<file path="src/rtl/latch_q_monitor.sv">
// latch_q_monitor: synchronises and debounces a latch q output, tracks the
// clean level, and queues every accepted level change as a timestamped event
// in a first-word fall-through FIFO with a valid/ready handshake.
module latch_q_monitor #(
  parameter int STABLE_CYCLES = 4,
  parameter int TS_W          = 16,
  parameter int DEPTH         = 4
) (
  input  logic                     clk,
  input  logic                     rst_n,
  input  logic                     q_in,
  output logic                     level,
  output logic                     evt_valid,
  input  logic                     evt_ready,
  output logic                     evt_level,
  output logic [TS_W-1:0]          evt_ts,
  output logic [$clog2(DEPTH):0]   count,
  output logic                     overflow,
  input  logic                     clr_overflow
);

  localparam int AW    = $clog2(DEPTH);
  localparam int CNT_W = (STABLE_CYCLES > 1) ? $clog2(STABLE_CYCLES) : 1;

  localparam logic [CNT_W-1:0] CNT_LAST = CNT_W'(STABLE_CYCLES - 1);
  localparam logic [CNT_W-1:0] CNT_ONE  = CNT_W'(1);
  localparam logic [TS_W-1:0]  TS_ONE   = TS_W'(1);
  localparam logic [AW:0]      PTR_ONE  = (AW+1)'(1);
  localparam logic [AW:0]      FULL_CNT = (AW+1)'(DEPTH);

  // A sample is usable only when it is a clean 0 or 1; X/Z never counts.
  function automatic logic is_known(input logic b);
    return (b === 1'b0) || (b === 1'b1);
  endfunction

  logic              s1;
  logic              s2;
  logic [CNT_W-1:0]  cnt;
  logic [TS_W-1:0]   ts;
  logic              mismatch;
  logic              evt_push;

  logic [AW:0]       wr_ptr;
  logic [AW:0]       rd_ptr;
  logic              mem_level [DEPTH];
  logic [TS_W-1:0]   mem_ts    [DEPTH];
  logic              pop;
  logic              full;
  logic              wr_en;
  logic              ovf_set;

  // Stage 1/2: two-flop synchroniser, X/Z passed through unchanged
  always_ff @(posedge clk) begin
    if (!rst_n) begin
      s1 <= 1'b0;
      s2 <= 1'b0;
    end else begin
      s1 <= q_in;
      s2 <= s1;
    end
  end

  // Stage 3: debounce decision on the synchronised sample
  always_comb begin
    mismatch = is_known(s2) && (s2 !== level);
    evt_push = mismatch && (cnt == CNT_LAST);
  end

  // Stage 3: debounce counter and accepted level
  always_ff @(posedge clk) begin
    if (!rst_n) begin
      level <= 1'b0;
      cnt   <= '0;
    end else if (mismatch) begin
      if (cnt == CNT_LAST) begin
        level <= s2;
        cnt   <= '0;
      end else begin
        cnt <= cnt + CNT_ONE;
      end
    end else begin
      cnt <= '0;
    end
  end

  // Free-running timestamp; an event takes the pre-increment value
  always_ff @(posedge clk) begin
    if (!rst_n) begin
      ts <= '0;
    end else begin
      ts <= ts + TS_ONE;
    end
  end

  // Stage 4: FIFO control; a full FIFO still accepts a push if the head leaves
  always_comb begin
    count     = wr_ptr - rd_ptr;
    evt_valid = (count != '0);
    full      = (count == FULL_CNT);
    pop       = evt_valid && evt_ready;
    wr_en     = evt_push && (!full || pop);
    ovf_set   = evt_push && full && !pop;
    evt_level = mem_level[rd_ptr[AW-1:0]];
    evt_ts    = mem_ts[rd_ptr[AW-1:0]];
  end

  // Stage 4: FIFO pointers; storage is cleared so the head reads 0 after reset
  always_ff @(posedge clk) begin
    if (!rst_n) begin
      wr_ptr <= '0;
      rd_ptr <= '0;
      for (int i = 0; i < DEPTH; i++) begin
        mem_level[i] <= 1'b0;
        mem_ts[i]    <= '0;
      end
    end else begin
      if (wr_en) begin
        mem_level[wr_ptr[AW-1:0]] <= s2;
        mem_ts[wr_ptr[AW-1:0]]    <= ts;
        wr_ptr                    <= wr_ptr + PTR_ONE;
      end
      if (pop) begin
        rd_ptr <= rd_ptr + PTR_ONE;
      end
    end
  end

  // Sticky drop flag; a new drop outranks a clear in the same cycle
  always_ff @(posedge clk) begin
    if (!rst_n) begin
      overflow <= 1'b0;
    end else if (ovf_set) begin
      overflow <= 1'b1;
    end else if (clr_overflow) begin
      overflow <= 1'b0;
    end
  end

endmodule

</file>
<file path="config.mk">
export PLATFORM = ihp-sg13g2
export DESIGN_NAME = latch_q_monitor
export DESIGN_NICKNAME = d
export VERILOG_FILES = /design/src/rtl/latch_q_monitor.sv
export SDC_FILE = /design/constraint.sdc
export NUM_CORES = 1
export LEC_CHECK = 0
export BUFFER_PORTS_ARGS = -buffer_cell sg13g2_buf_2
export CAP_MARGIN = 5
export CELL_PAD_IN_SITES_DETAIL_PLACEMENT = 0
export CELL_PAD_IN_SITES_GLOBAL_PLACEMENT = 1
export CORE_MARGIN = 20
export CORE_UTILIZATION = 39
export DETAILED_ROUTE_END_ITERATION = 6
export PLACE_DENSITY = 0.72
export REMOVE_ABC_BUFFERS = 1
export SYNTH_ARGS = -nofsm -noshare
export SYNTH_HDL_FRONTEND = slang
export SYNTH_SLANG_ARGS = --single-unit
</file>
<file path="constraint.sdc">
create_clock -name clk -period 1.25 [get_ports clk]
set_input_delay 0.0625 -clock clk [delete_from_list [all_inputs] [get_ports clk]]
set_output_delay 0.0625 -clock clk [all_outputs]
set_load 0.02 [all_outputs]
</file>
### Yosys cells after proc, flatten, opt, wreduce, memory -nomap -nowiden

Memory sizes are Yosys's and may differ from the RTL's. A register that Yosys moved wholly into a read port is not among the register bits.
Cells that the tools add are included.

* memories kept: 2
* bits in writable memories: 68
* input bits: 5
* output and inout bits: 23
* bits in registers: 28
* word-level logic and storage cells: 54

* equal/unequal tests: 5
* mux-type cells: 16
* bitwise operators: 2
* $add $sub $neg: 5
* reductions and logical operators: 16

Memories
* mem_ts: words 4, bits a word 16, read ports 1, clocked after memory_dff 1, wr ports 4, line 46 `logic [TS_W-1:0] mem_ts [DEPTH];`
* mem_level: words 4, bits a word 1, read ports 1, clocked after memory_dff 1, wr ports 4, line 45 `logic mem_level [DEPTH];`

Operator list (count)
* $add A16 B1 Y16 const B: 1
* $mux W16: 1
* $reduce_or A16 Y1: 1
* $mux W2: 6
* $mux W1: 9
* $add A3 B1 Y3 const B: 2
* $logic_and A1 B1 Y1: 6
* $eq A3 B3 Y1 const B: 1
* $reduce_bool A3 Y1: 1
* $reduce_or A3 Y1: 1
* $sub A3 B3 Y3: 1
* $add A2 B1 Y2 const B: 1
* $eq A2 B2 Y1 const B: 1
* $eqx A1 B1 Y1 const B: 2
* $logic_not A1 Y1: 2
* $logic_or A1 B1 Y1: 2
* $not A1 Y1: 2
* $reduce_and A2 Y1: 1
* $reduce_bool A2 Y1: 1
* $nex A1 B1 Y1: 1
* $reduce_or A1 Y1: 1

### Longest topological paths before layout

* word-level depth: 10
* gate-level depth with buffers: 8
* gate-level depth less buffers: 4

### Worst setup path after synthesis

Ideal clock, no wire load.

* path kind: register -> register
* start point: reg rd_ptr[0]
* end point: mem mem_ts[2][15]
* path buffers: 4
* data required time: 1.132 ns
* slack: -0.078 ns
* arrival: 1.210 ns
* period minus slack after synthesis: 1.328 ns
* library setup time: 0.118 ns
* cell stages (with the launch flop): 9
* path through: dfrbpq_1 buf_8 xor2_1 or4_2 buf_8 nand3_1 buf_8 buf_16 mux2_1

RTL lines
* from (decl): line 44 `logic [AW:0] rd_ptr;`
* from (signal assigned): line 123 `rd_ptr <= rd_ptr + PTR_ONE;`
* to (decl): line 46

==> impl_metrics.py <==
metrics = {
    "clock_tree": {
        "htree_levels": 4,
        "clockRootBuffer": "buf_8",
        "clock_latency_ps": 310,
        "tritoncts": "built",
        "path_clk_slew_ps": 30,
        "cts_buffer_depth": 2,
        "clock-sinks": 98,
        "cts_made_buffers": 17,
    },
    "job": {
        "maxCapViolCount": 0,
    },
    "sta": {
        "fin_ws_ps": 81.1,
        "tightest_slew_ps": 257,
        "post-route-min-period_ps": 1170,
        "period_share": 0.935,
        "setup-tns-final_ps": 0,
        "clock_skew_ps": 15.8,
        "whs_ps": 248,
        "rsz0062_at_grt": "yes",
        "max_freq_mhz": 856,
        "hold_viol": 0,
        "max_slew_margin": 0.897,
        "finalSetupViolCount": 0,
        "maxSlewViolCount": 0,
        "drv_fanout": 1,
    },
    "logic_synthesis": {
        "syn_area_sq_um": 9040,
        "synth.avg_cell_area_sq_um": 20.8,
        "yosysWarningCount": 1,
        "seq_area_frac_synth": 0.531,
        "synthesis.instances": 435,
        "yosysUniqueCellTypes": 30,
        "ys_ff_latch": 98,
    },
    "drt": {
        "drt_iter0_drc": 131,
        "drt-total-wl_um": 14900,
        "postRouteAntennaNets": 0,
        "viasPerCell": 5.43,
        "first_pass_iters": 4,
        "vias": 3335,
        "wl_per_cell_um": 24.3,
        "drc_errors": 0,
    },
    "cells_and_area": {
        "diodes": 0,
        "num-fill-cells": 1250,
        "utilization": 0.492,
        "final_common_cell": "tiehi",
        "drive_above_1_share": 0.121,
        "most-common-layout-cells": "tiehi (98), dfrbpq_1 (96), and2_1 (74)",
        "nets": 607,
        "syn_to_final_growth_pct": 21.7,
        "final_area_sq_um": 11000,
    },
    "pwr": {
        "p_leak_nw": 778,
        "peakVddDrop_mv": 36.1,
        "p_per_area_nw_per_um2": 663,
    },
    "grt": {
        "grt_overflow_total": 0,
        "grtUsageTotal": 0.0581,
        "grt_pass1_wl_um": 23700,
        "grt_max_degree": 17,
        "grt_pass1_vias": 3580,
        "grt_antenna_before_repair": 0,
    },
    "critical_path": {
        "cp-start-kind": "flop",
        "crit_arrival_ps": 1350,
        "critPathKind": "flop to flop",
        "max_stage_delay_ps": 290,
        "endpoint_kind": "flop",
        "path_max_fanout": 6,
        "worst_path_max_delay_cell": "or4_2",
        "path_cells": "xor2_1 > or4_2 > nand4_1 > buf_2 > buf_4 > mux2_1",
        "required_ps": 1430,
    },
    "floorplan": {
        "io_pins": 28,
        "core_sq_um": 22400,
        "die_h_um": 192,
        "tap_cells": 0,
        "row_count": 39,
        "dieArea_sq_um": 37000,
        "chipWidth_um": 192,
        "start_util": 0.404,
    },
    "place": {
        "io_buffer_count": 27,
        "place_congestion": 0.494,
        "dpl.hpwl_um": 10900,
        "pre_cts_slack_ps": 20.6,
        "placed_cell_area_sq_um": 9950,
    },
    "outcome": {
        "outcome": "complete, but fails checks",
        "violations": "fanout limit",
    },
    "min_path": {
        "hold_class": "flop to flop",
    },
}
## worst max-delay path, delay by kind of cell (launching register included)
kind          cells  cell delay (ps)
simple gates      2              360
flops             1              180
xor+xnor          1              110
buf+inv           2              230
mux               1              150
## synthesized netlist by cell type
cell      instances  area [sq um]
o21ai_1          18           163
nand4_1           9          98.0
a22oi_1           1          10.8
buf_4             5          72.6
and4_1            1          14.5
nand3_1          23           209
nor4_2            1          21.8
nor2_1            5          36.3
mux2_1           56          1020
buf_8             6           142
buf_2             2          18.1
nor3_1            3          27.2
buf_16            1          45.4
or4_2             1          16.3
nor2b_1           8          72.6
buf_1            33           240
mux4_1           17           648
a21oi_1           3          27.2
dfrbpq_1         98          4800
and2_1           74           671
xnor2_1          14           203
nand2_1          10          72.6
xor2_1           10           145
tiehi             1          7.26
nand2b_1          4          36.3
nand3b_1          1          12.7
nor2_2            1          10.9
nor3_2            1          16.3
nor4_1            6          65.3
inv_1            22           120
## what timing repair did
action                                  4_1_cts  5_1_grt
setup buffers                                 0        5
hold endpoints to repair                      3        1
hold buffers                                  3        1
gates resized for setup                       3       25
pin swaps                                     0        1
endpoints found under the setup margin       17       60
## registers in the layout, summed over array words and instances (netlist names), named ones only
| register | cells |
|---|---|
| ts | 16 |
| mem_ts | 64 |
| wr_ptr | 3 |
| cnt | 2 |
| overflow | 1 |
| level | 1 |
| s2 | 1 |
| rd_ptr | 3 |
| s1 | 1 |
| mem_level | 4 |
## worst paths after layout
path                   from  cells after the start  slack (ps)      endpoint
setup / recovery  rd_ptr[0]                      6          80  mem_ts[1][8]
hold / removal           s1                      1         250            s2
setup reg to reg  rd_ptr[0]                      6          80  mem_ts[1][8]
hold reg to reg          s1                      1         250            s2
## logic make-up (layout without fill, tap and decap cells)
logic type	after synthesis	count (layout)	share of synthesized area
buffers and inverters	69	151	0.0705
flip-flops	98	98	0.531
multiplexers	73	73	0.184
AND/OR/NAND/NOR	148	148	0.153
other	1	98	0.000803
AO/OA/AOI/OAI	22	22	0.0223
XOR/XNOR	24	24	0.0385
## report_power, final
group	switching (mW)	internal (mW)
Sequential	0.00408	4.26
Clock	0.956	1.95
Combinational	0.0863	0.0345
## metrics by stage
| stage | std cells | power (mW) |
|---|---|---|
| floorplan | 485 | 4.35 |
| global placement | 574 | 4.41 |
| detailed placement | 574 | 4.41 |
| CTS | 608 | 7.34 |
| global route | 614 | 7.50 |
| finish | 614 | 7.29 |
## area by class of cell
cell class | instances | area, sq um | share of cell area
flip-flops and latches | 98 | 4800 | 0.437
multi-input cells | 267 | 3600 | 0.327
repair buffers | 98 | 938 | 0.0853
clock buffers | 17 | 749 | 0.0681
tie cells | 98 | 711 | 0.0647
inverters | 22 | 122 | 0.0111
clock inverters | 14 | 76.2 | 0.00693
## metal layers
metal   global-route usage  wire, um  vias up  share of wire
Metal2               0.141      7900     1467           0.53
Metal1                   -         -     1818              -
Metal5                   0         5        -        0.00034
Metal3              0.0960      6780       48           0.45
Metal4                   0       226        2          0.015
No activity file was read; power rests on OpenSTA's default activity.
